### src/rtl/rr_quantum_arbiter_if.sv
// Request/grant bundle between the requesting agents and the round-robin
// quantum arbiter. The master side drives requests; the slave side is the
// arbiter that returns grant, owner id, busy and the preemption pulse.
interface rr_quantum_arbiter_if #(
    parameter int N = 4
) ();
    localparam int IW = (N > 1) ? $clog2(N) : 1;

    logic [N-1:0]  r;
    logic [N-1:0]  g;
    logic [IW-1:0] gid;
    logic          busy;
    logic          preempt;

    modport master (
        output r,
        input  g,
        input  gid,
        input  busy,
        input  preempt
    );

    modport slave (
        input  r,
        output g,
        output gid,
        output busy,
        output preempt
    );
endinterface

### src/rtl/rr_quantum_arbiter.sv
// Round-robin arbiter with a grant time-slice. One owner at a time holds a
// registered one-hot grant. Once it has held the resource for QUANTUM
// consecutive cycles while somebody else waits, it is preempted through a
// one-cycle HANDOFF state. It then ranks last in the next arbitration.
// CW must be wide enough that QUANTUM fits (2**CW > QUANTUM).
module rr_quantum_arbiter #(
    parameter int N       = 4,
    parameter int QUANTUM = 8,
    parameter int CW      = 4
) (
    input  logic                 clk,
    input  logic                 rst,
    rr_quantum_arbiter_if.slave  bus
);
    localparam int IW = (N > 1) ? $clog2(N) : 1;

    typedef enum logic [1:0] {
        IDLE    = 2'd0,
        GRANT   = 2'd1,
        HANDOFF = 2'd2
    } state_t;

    state_t        state_q, state_d;
    logic [N-1:0]  g_q, g_d;
    logic [IW-1:0] gid_q, gid_d;
    logic          busy_q, busy_d;
    logic          preempt_q, preempt_d;
    logic [CW-1:0] cnt_q, cnt_d;
    logic [IW-1:0] ptr_q, ptr_d;

    logic          win_found;
    logic [IW-1:0] win_idx;
    logic [IW-1:0] win_next;
    logic [N-1:0]  win_onehot;
    logic [N-1:0]  others;
    logic          owner_req;
    logic          at_quantum;

    // Rotating priority search: first set request starting at ptr, wrapping.
    always_comb begin
        win_found = 1'b0;
        win_idx   = '0;
        for (int i = 0; i < N; i++) begin
            int t;
            t = int'(ptr_q) + i;
            if (t >= N) begin
                t = t - N;
            end
            if (!win_found && bus.r[t]) begin
                win_found = 1'b1;
                win_idx   = IW'(t);
            end
        end
    end

    // Pointer moves to the slot just past the new owner.
    assign win_next = (int'(win_idx) == N - 1) ? '0 : win_idx + 1'b1;

    // Decode of the winner and the mask of requesters other than the owner.
    for (genvar gi = 0; gi < N; gi++) begin : g_decode
        assign win_onehot[gi] = (int'(win_idx) == gi);
        assign others[gi]     = bus.r[gi] & ~g_q[gi];
    end

    assign owner_req  = |(bus.r & g_q);
    assign at_quantum = (cnt_q == CW'(QUANTUM));

    // Next-state and next-output computation for the arbiter FSM.
    always_comb begin
        state_d   = state_q;
        g_d       = g_q;
        gid_d     = gid_q;
        busy_d    = busy_q;
        preempt_d = 1'b0;
        cnt_d     = cnt_q;
        ptr_d     = ptr_q;

        unique case (state_q)
            IDLE: begin
                if (win_found) begin
                    state_d = GRANT;
                    g_d     = win_onehot;
                    gid_d   = win_idx;
                    busy_d  = 1'b1;
                    cnt_d   = CW'(1);
                    ptr_d   = win_next;
                end
            end
            GRANT: begin
                if (!owner_req) begin
                    // Voluntary release wins over expiry; no pulse.
                    state_d = IDLE;
                    g_d     = '0;
                    gid_d   = '0;
                    busy_d  = 1'b0;
                    cnt_d   = '0;
                end else if (at_quantum) begin
                    if (|others) begin
                        state_d   = HANDOFF;
                        g_d       = '0;
                        gid_d     = '0;
                        busy_d    = 1'b0;
                        cnt_d     = '0;
                        preempt_d = 1'b1;
                    end
                    // Nobody waiting: keep the grant, counter saturates.
                end else begin
                    cnt_d = cnt_q + 1'b1;
                end
            end
            HANDOFF: begin
                state_d = IDLE;
            end
            default: begin
                state_d = IDLE;
                g_d     = '0;
                gid_d   = '0;
                busy_d  = 1'b0;
                cnt_d   = '0;
            end
        endcase
    end

    // State and registered outputs; reset overrides everything, mid-grant too.
    always_ff @(posedge clk) begin
        if (rst) begin
            state_q   <= IDLE;
            g_q       <= '0;
            gid_q     <= '0;
            busy_q    <= 1'b0;
            preempt_q <= 1'b0;
            cnt_q     <= '0;
            ptr_q     <= '0;
        end else begin
            state_q   <= state_d;
            g_q       <= g_d;
            gid_q     <= gid_d;
            busy_q    <= busy_d;
            preempt_q <= preempt_d;
            cnt_q     <= cnt_d;
            ptr_q     <= ptr_d;
        end
    end

    assign bus.g       = g_q;
    assign bus.gid     = gid_q;
    assign bus.busy    = busy_q;
    assign bus.preempt = preempt_q;

endmodule

### src/flat_wrapper.sv
// flat-port wrapper written by rule: the top's interface ports become plain ports
module rr_quantum_arbiter_flat 
#(
    parameter int N       = 4,
    parameter int QUANTUM = 8,
    parameter int CW      = 4
)
  (clk, rst, bus_r, bus_g, bus_gid, bus_busy, bus_preempt);
  rr_quantum_arbiter_if #(.N(N)) bus_i ();
  input  logic clk;
  input  logic rst;
  input wire logic [$bits(bus_i.r)-1:0] bus_r;
  output wire logic [$bits(bus_i.g)-1:0] bus_g;
  output wire logic [$bits(bus_i.gid)-1:0] bus_gid;
  output wire logic [$bits(bus_i.busy)-1:0] bus_busy;
  output wire logic [$bits(bus_i.preempt)-1:0] bus_preempt;
  assign bus_i.r = bus_r;
  assign bus_g = bus_i.g;
  assign bus_gid = bus_i.gid;
  assign bus_busy = bus_i.busy;
  assign bus_preempt = bus_i.preempt;
  rr_quantum_arbiter #(.N(N), .QUANTUM(QUANTUM), .CW(CW)) u_core (.clk(clk), .rst(rst), .bus(bus_i));
endmodule
### config.mk
export PLATFORM = asap7
export DESIGN_NAME = rr_quantum_arbiter_flat
export DESIGN_NICKNAME = d
export VERILOG_FILES = /design/src/rtl/rr_quantum_arbiter_if.sv /design/src/rtl/rr_quantum_arbiter.sv /design/src/flat_wrapper.sv
export SDC_FILE = /design/constraint.sdc
export NUM_CORES = 1
export LEC_CHECK = 0
export BUFFER_PORTS_ARGS = -buffer_cell BUFx2_ASAP7_75t_R
export CAP_MARGIN = 20
export CORE_UTILIZATION = 34
export CORNER = WC
export CTS_CLUSTER_SIZE = 10
export DETAILED_ROUTE_END_ITERATION = 10
export PLACE_DENSITY = 0.61
export REMOVE_ABC_BUFFERS = 1
export SETUP_SLACK_MARGIN = 15.0
export SLEW_MARGIN = 10
export SYNTH_ARGS = -nofsm -noshare
export SYNTH_HDL_FRONTEND = slang
export SYNTH_SLANG_ARGS = --single-unit
export TNS_END_PERCENT = 5
### constraint.sdc
# times in ps, capacitances in fF
create_clock -name clk -period 560 [get_ports clk]
set_clock_uncertainty 15 [all_clocks]
set_input_delay 0 -clock clk [delete_from_list [all_inputs] [get_ports clk]]
set_output_delay 0 -clock clk [all_outputs]
set_load 0.5 [all_outputs]
==> results of run 1 <==
==> power groups by stage <==
stage	Combinational (mW)	Sequential (mW)	Clock, mW
2_1_floorplan	0.0153	0.0340	0
3_3_place_gp	0.0193	0.0343	0
3_5_place_dp	0.0194	0.0344	0
4_1_cts	0.0199	0.0332	0.0163
5_1_grt	0.0208	0.0335	0.0170
6_report	0.0196	0.0332	0.0158
==> placed cells by master, fill, tap and decap left out, types with 3 or more instances in the layout <==
master / count
AND3x1: 4
AO21x1: 7
AOI211x1: 4
AOI21x1: 5
BUFx2: 20
DFFHQNx1: 16
INVx1: 15
NAND2x1: 4
NOR2x1: 5
OA211x2: 6
OA21x2: 4
OAI21x1: 3
OAI22x1: 4
OR2x2: 4
==> flip-flops by register name, summed over array words and instances (netlist names) <==
name                flops
u_core.state_q          2
u_core.bus.gid          2
u_core.bus.g            4
u_core.bus.busy         1
u_core.cnt_q            4
u_core.ptr_q            2
u_core.bus.preempt      1
==> what timing repair did <==
action,4_1_cts,5_1_grt
setup endpoints to repair,0,0
hold endpoints to repair,12,0
hold buffers,4,0
resized for setup,0,0
==> kinds of logic (layout without fill, tap and decap cells) <==
family	count (synthesis)	count (layout)
compound gates	41	41
buf+inv	20	37
simple gates	26	26
xor+xnor	2	2
flops	16	16
==> per-layer routing <==
layer | up-vias | GRT usage | share of wire
M3 | 27 | 0.0924 | 0.49
M2 | 531 | 0.0992 | 0.41
M4 | 12 | 0.0175 | 0.058
M5 | 0 | 0.0184 | 0.037
M7 | - | 0 | 0
M6 | 0 | 0 | 0
M1 | 409 | - | -
==> worst min-delay path, delay by kind of cell <==
kind,cells,cell delay [ps]
AO/OA/AOI/OAI,3,73
buffers and inverters,1,34
==> cell usage after synthesis (3+ instances only) <==
cell type	number	area, um2
OR2x2	4	0.350
OA211x2	6	0.700
NAND2x1	4	0.350
OA21x2	4	0.408
AOI211x1	4	0.700
AO21x1	7	0.612
AOI21x1	5	0.583
INVx1	15	0.656
NOR2x1	5	0.437
AND3x1	4	0.350
OAI21x1	3	0.350
DFFHQNx1	16	4.67
OAI22x1	4	0.583
BUFx3	3	0.262
==> path summary, 6_finish.rpt <==
path,start,to,slack [ps],cells past startpoint
worst max register to register,u_core.bus.g[0]$_SDFFE_PP0P_,u_core.bus.g[0]$_SDFFE_PP0P_,167,5
worst min-delay path,bus_r[0],u_core.bus.g[0]$_SDFFE_PP0P_,0.4,4
worst max-delay path,u_core.bus.g[0]$_SDFFE_PP0P_,u_core.bus.g[0]$_SDFFE_PP0P_,167,5
worst min register to register,u_core.bus.gid[0]$_SDFFE_PP0P_,u_core.bus.gid[0]$_SDFFE_PP0P_,63,1
==> per-stage QoR <==
step	setup slack, ps	hold slack [ps]	std cells	power (mW)	cell area [um2]
floorplan	194	-23.7	101	0.0493	13.2
global placement	172	31.6	160	0.0537	15.5
detailed placement	172	33.2	160	0.0538	15.5
CTS	164	0.363	168	0.0695	16.2
global route	148	1.95	168	0.0713	16.2
finish	167	0.393	168	0.0686	16.2
==> cell type report <==
class | instances | share of cell area
Multi-Input combinational cell | 69 | 0.486
Sequential cell | 16 | 0.289
Tap cell | 46 | 0.0830
Timing Repair Buffer | 17 | 0.0767
Inverter | 16 | 0.0442
Clock buffer | 4 | 0.0208
==> metrics.md, run 1 <==
| Metric | Value |
|---|---|
| Status | `finished clean` |
| PD cells | `between 4000 and 5000 nW/um2` |
| CP Capture Type | `register` |
| Routed wire length | `243 um` |
| Fin crit share | `0.701` |
| GRT Total Usage | `0.0466` |
| WL M3 | `119 um` |
| Wire length on M4 | `14 um` |
| Die width | `roughly 8.3 um` |
| IO Pins | `14` |
| Syn Area/Cell | `between 0.1 and 0.15 um2` |
| Mapped Cells | `105` |
| Register bit count reported by yosys | `16` |
| Pin slew with the least headroom to its limit | `~95 ps` |
| Drt pass-1 iters | `2` |
| DRT M2 WL | `roughly 100 um` |
| Fin. Hold Viols | `0` |
| Worst EP required | `~590 ps` |
| Rel. slew slack | `0.704` |
| Share of cells above drive strength 1 | `0.361` |
| Sw Ratio | `0.313` |
| Synthesized cell area | `around 14 um2` |
| Maximum resistive drop on vdd | `~1.2 mV` |
| Simple-Gate Fraction of Synth Area | `0.177` |
| CP arrival | `approximately 430 ps` |
| Clock transition at path regs | `47 ps` |
| Post-route minimum period | `just under 400 ps` |
| Logic pwr share | `0.286` |
| Crit-path max FO | `5` |
| FF+latch area | `approximately 4.7 um2` |
| Input/output buffers | `13` |
| DRT iter0 DRCs | `13` |
| Final core utilization | `0.415` |
| Vias in the first global route | `between 900 and 1,000` |
| Adder-Cell Fraction of Synth Area | `0` |
| Switching power total | `~0.022 mW` |
| H-tree depth | `1` |
| Critical path's largest stage delay | `99 ps` |
| Largest family of logic cells by synthesized area | `compound AO/OA/AOI/OAI gates` |
| Largest net degree at the start of global routing | `10` |
| Ys async rst share | `0` |
| Gr ovfl total | `0` |
| CP startpoint kind | `register` |
| Seq/Total Area, Yosys | `0.342` |
| CORE AREA | `~40 um2` |
| Nets | `129` |
| Sequential power share | `0.484` |
| Fillers | `213` |
| Cell breakdown of the critical path | `AO22x1 -> OR2x2 -> AO221x1 -> AO21x1 -> OAI22x1` |
| Die Y | `approximately 8.3 um` |
| Syn-to-layout area delta | `18.4%` |
| Compound-gate portion of the synthesized area | `0.375` |
| Cts bufs inserted | `3` |
| Buf/Inv on CP | `0` |
| Cell Rows | `23` |
| Multi-input gate area | `about 8 um2` |
| Initial core utilization | `0.351` |
| Max-cap violations | `0` |
| Fin Setup TNS | `0 ps` |
| Clk buf depth | `2` |
| Max-slew violations | `0` |
| Vias | `979` |
| Cell leakage power | `179 nW` |
| Xor/xnor share of the synthesized area | `0.0235` |
| Diodes inserted | `0` |
| Detail Route Antenna Nets | `0` |
| Vias per cell | `a little under 6` |
| Setup bufs post-CTS | `0` |
| Post-DP HPWL | `190 um` |
| First-pass GRT wire length | `between 400 and 500 um` |
| YS warnings | `1` |
| Hold Crit Class | `in2reg` |
| Worst skew pair latency | `around 66 ps` |
| CTS sink cnt | `16` |
| Wirelength per Cell | `~1.4 um` |
| CP delay by family, top | `compound AO/OA/AOI/OAI gates` |
| Synth cell types | `32` |
| Setup Viol. Count Final | `0` |
| Die area | `between 60 and 70 um2` |
| Routability congestion estimate | `between 0.4 and 0.5` |
| Crit-path slowest cell | `DFFHQNx1` |
| Ys flop type | `DFFHQNx1` |
| Clk root buf | `BUFx2` |
| Fmax achieved | `between 2 and 3 GHz` |
| P_int | `around 0.047 mW` |
| Clock power frac | `0.230` |
| Unrepaired setup endpoints after global routing | `false` |
| DR DRC count | `0` |
| TritonCTS clock tree | `done` |
| Crit path kind | `reg2reg` |
Power figures use the tool's default switching activity.
==> run 2, diff against run 1 <==
--- a/config.mk
+++ b/config.mk
@@ -5,6 +5,7 @@
 export SDC_FILE = /design/constraint.sdc
 export NUM_CORES = 1
 export LEC_CHECK = 0
+export ABC_AREA = 1
 export BUFFER_PORTS_ARGS = -buffer_cell BUFx2_ASAP7_75t_R
 export CAP_MARGIN = 20
 export CORE_UTILIZATION = 34
==> constraint.sdc (replaced) <==
# times in ps, capacitances in fF
create_clock -name clk -period 355 [get_ports clk]
set_clock_uncertainty 15 [all_clocks]
set_input_delay 0 -clock clk [delete_from_list [all_inputs] [get_ports clk]]
set_output_delay 0 -clock clk [all_outputs]
set_load 0.5 [all_outputs]
==> run 2 against run 1 <==
Net effect:
- the flow now finishes with violations (setup timing)
- via count increased by 49%
- sequential share of layout area decreased by 10 points
- synthesized cell count increased by 58%
- worst setup slack got worse by 260 ps
- final area increased by 54%
- clock power increased by 27%
- clock-buffer cell count decreased by 1
- utilization increased by 4.3 points
- non-clock buffer count increased by 35
- area after synthesis increased by 41%
- highest routed layer unchanged
==> metrics.md, run 2 <==
| Metric | Value |
|---|---|
| Status | `finished, violations left` |
| Failing checks | `setup timing` |
| Routability congestion estimate | `roughly 0.54` |
| Wirelength per Cell | `between 1 and 1.5 um` |
| Initial core utilization | `0.354` |
| Die Y | `approximately 9.5 um` |
| First-pass GRT wire length | `between 500 and 600 um` |
| Max-slew violations | `0` |
| CP Capture Type | `register` |
| Die area | `just over 90 um2` |
| Crit path kind | `reg2reg` |
| Fillers | `between 200 and 300` |
| Maximum resistive drop on vdd | `approximately 2.6 mV` |
| Gr ovfl total | `0` |
| Synthesized cell area | `roughly 19 um2` |
| Worst R2R Setup Slack | `-94 ps` |
| Fmax achieved | `around 2.2 GHz` |
| Mapped Cells | `~170` |
| Fin crit share | `1.27` |
| Fin. Hold Viols | `0` |
| Routed wire length | `353 um` |
| Synth cell types | `27` |
| Cell Rows | `27` |
| Worst EP required | `~390 ps` |
| Most frequent cells in the layout | `BUFx2, INVx1, AOI21x1, NAND2x1, OAI21x1` |
| Ys flop type | `DFFHQNx1` |
| Yosys top cell area share | `0.243` |
| GRT Total Usage | `0.0506` |
| Ys async rst share | `0` |
| DRT iter0 DRCs | `8` |
| Vias | `roughly 1,500` |
| Rel. slew slack | `0.636` |
| Input/output buffers | `13` |
| Crit-path max FO | `5` |
| Share of cells above drive strength 1 | `0.398` |
| CTS sink cnt | `16` |
| Logic pwr share | `0.721` |
| Post-synth top cells | `INVx1, NAND2x1, AOI21x1` |
| Setup WS pre-CTS | `-92.3 ps` |
| Sequential power share | `0.216` |
| Seq/Total Area, Yosys | `0.243` |
| Largest area contributor in the synthesized netlist | `DFFHQNx1` |
| Largest net degree at the start of global routing | `13` |
| Syn-to-layout area delta | `29.5%` |
| Switching power total | `between 0.1 and 0.15 mW` |
| Synth area leaders | `DFFHQNx1, AOI21x1, OAI21x1` |
| DP Cell Count | `roughly 260` |
| Post-DP HPWL | `about 280 um` |
| Cell leakage power | `just under 300 nW` |
| Most common cell after layout, fill and taps aside | `BUFx2` |
| CORE AREA | `54.3 um2` |
| Setup Viol. Count Final | `14` |
| IO Pins | `14` |
| Final WS setup | `-94.3 ps` |
| Sw Ratio | `0.456` |
| Max-cap violations | `0` |
| Vias per cell | `approximately 5.4` |
| Unrepaired setup endpoints after global routing | `true` |
| Clock power frac | `0.063` |
| P_int | `0.173 mW` |
| Pin slew with the least headroom to its limit | `between 100 and 150 ps` |
| Vias in the first global route | `around 1,300` |
| Most frequent cell after synthesis | `INVx1` |
| Post-route minimum period | `449 ps` |
| Clk buf depth | `2` |
| Detail Route Antenna Nets | `0` |
| DR DRC count | `0` |
| CP arrival | `approximately 480 ps` |
| CP startpoint kind | `register` |
| PD cells | `~13,000 nW/um2` |
| Worst skew pair latency | `~64 ps` |
| Clk root buf | `BUFx2` |
| Hold Crit Class | `in2reg` |
| YS warnings | `1` |
| Clock transition at path regs | `44 ps` |
| Die width | `9.52 um` |
| Drt pass-1 iters | `3` |
| Nets | `approximately 220` |
| Syn Area/Cell | `roughly 0.12 um2` |
| TritonCTS clock tree | `done` |
| Cts bufs inserted | `3` |
| H-tree depth | `1` |
| Fin cells | `270` |
| Register bit count reported by yosys | `16` |
| Diodes inserted | `0` |
-- run 2: layout make-up --
| type | instances | area, um2 | share of cell area |
|---|---|---|---|
| timing repair buffer | 52 | 4.26 | 0.171 |
| clock buffer | 3 | 0.219 | 0.00878 |
| sequential | 16 | 4.67 | 0.187 |
| multi-input combinational | 115 | 12.8 | 0.514 |
| inverter | 30 | 1.39 | 0.0556 |
| tap | 54 | 1.57 | 0.0632 |
-- run 2: layer usage --
layer  part of all wire  GRT usage  wire length, um
M2                 0.46      0.122              161
M3                 0.44     0.0976              157
M4                0.059    0.00919               21
M5                0.034     0.0168               12
M6                    0          0                0
M7                    0          0                0
-- run 2: repair_timing --
| action | 4_1_cts | 5_1_grt |
|---|---|---|
| setup buffers | 2 | 1 |
| gates cloned | 0 | 1 |
| resized for setup | 1 | 9 |
| hold buffers | 4 | 0 |
| pin swaps | 5 | 23 |
| endpoints found under the setup margin | 14 | 14 |
| endpoints found under the hold margin | 13 | 0 |
-- run 2: kinds of logic (layout without fill, tap and decap cells) --
family	Yosys count	count (layout)	share of synthesized area
xor gates and xnor gates	4	4	0.0341
buffers and inverters	35	85	0.104
AOI/OAI and AO/OA	46	46	0.281
and+or+nand+nor	65	65	0.339
DFF	16	16	0.243
-- run 2: final timing paths --
kind	startpoint	to	depth (start not counted)
min reg2reg	u_core.bus.busy$_SDFFE_PP0P_	u_core.bus.busy$_SDFFE_PP0P_	3
min	rst	u_core.ptr_q[0]$_SDFFE_PP0P_	5
max	u_core.ptr_q[0]$_SDFFE_PP0P_	u_core.ptr_q[1]$_SDFFE_PP0P_	9
max reg2reg	u_core.ptr_q[0]$_SDFFE_PP0P_	u_core.ptr_q[1]$_SDFFE_PP0P_	9
-- run 2: worst max-delay path, stage by stage, from the launching register on --
cell and delay [ps]:
DFFHQNx1 99, BUFx3 48, AND2x4 35, OAI21x1 40, NAND2x2 33, BUFx6f 35
OR3x1 48, OAI21x1 27, AOI21x1 30, AOI21x1 20
-- run 2: power groups by stage --
| stage | clock (mW) | sequential, mW | combinational (mW) |
|---|---|---|---|
| after detailed placement | 0 | 0.0707 | 0.219 |
| after floorplan | 0 | 0.0761 | 0.150 |
| after CTS | 0.0203 | 0.0685 | 0.225 |
| final | 0.0200 | 0.0687 | 0.229 |
| after global routing | 0.0216 | 0.0694 | 0.242 |
| after global placement | 0 | 0.0705 | 0.218 |
-- run 2: stage by stage --
stage	hold WS, ps	total power, mW	TNS, ps	util	cell area, um2
3_5_place_dp	51.4	0.289	-1096	0.437	23.7
6_report	7.93	0.318	-1126	0.458	24.9
5_1_grt	8.12	0.333	-1325	0.458	24.9
3_3_place_gp	50.8	0.289	-1071	0.437	23.7
2_1_floorplan	-23.7	0.227	-2122	-	18.6
4_1_cts	3.22	0.314	-1126	0.450	24.4
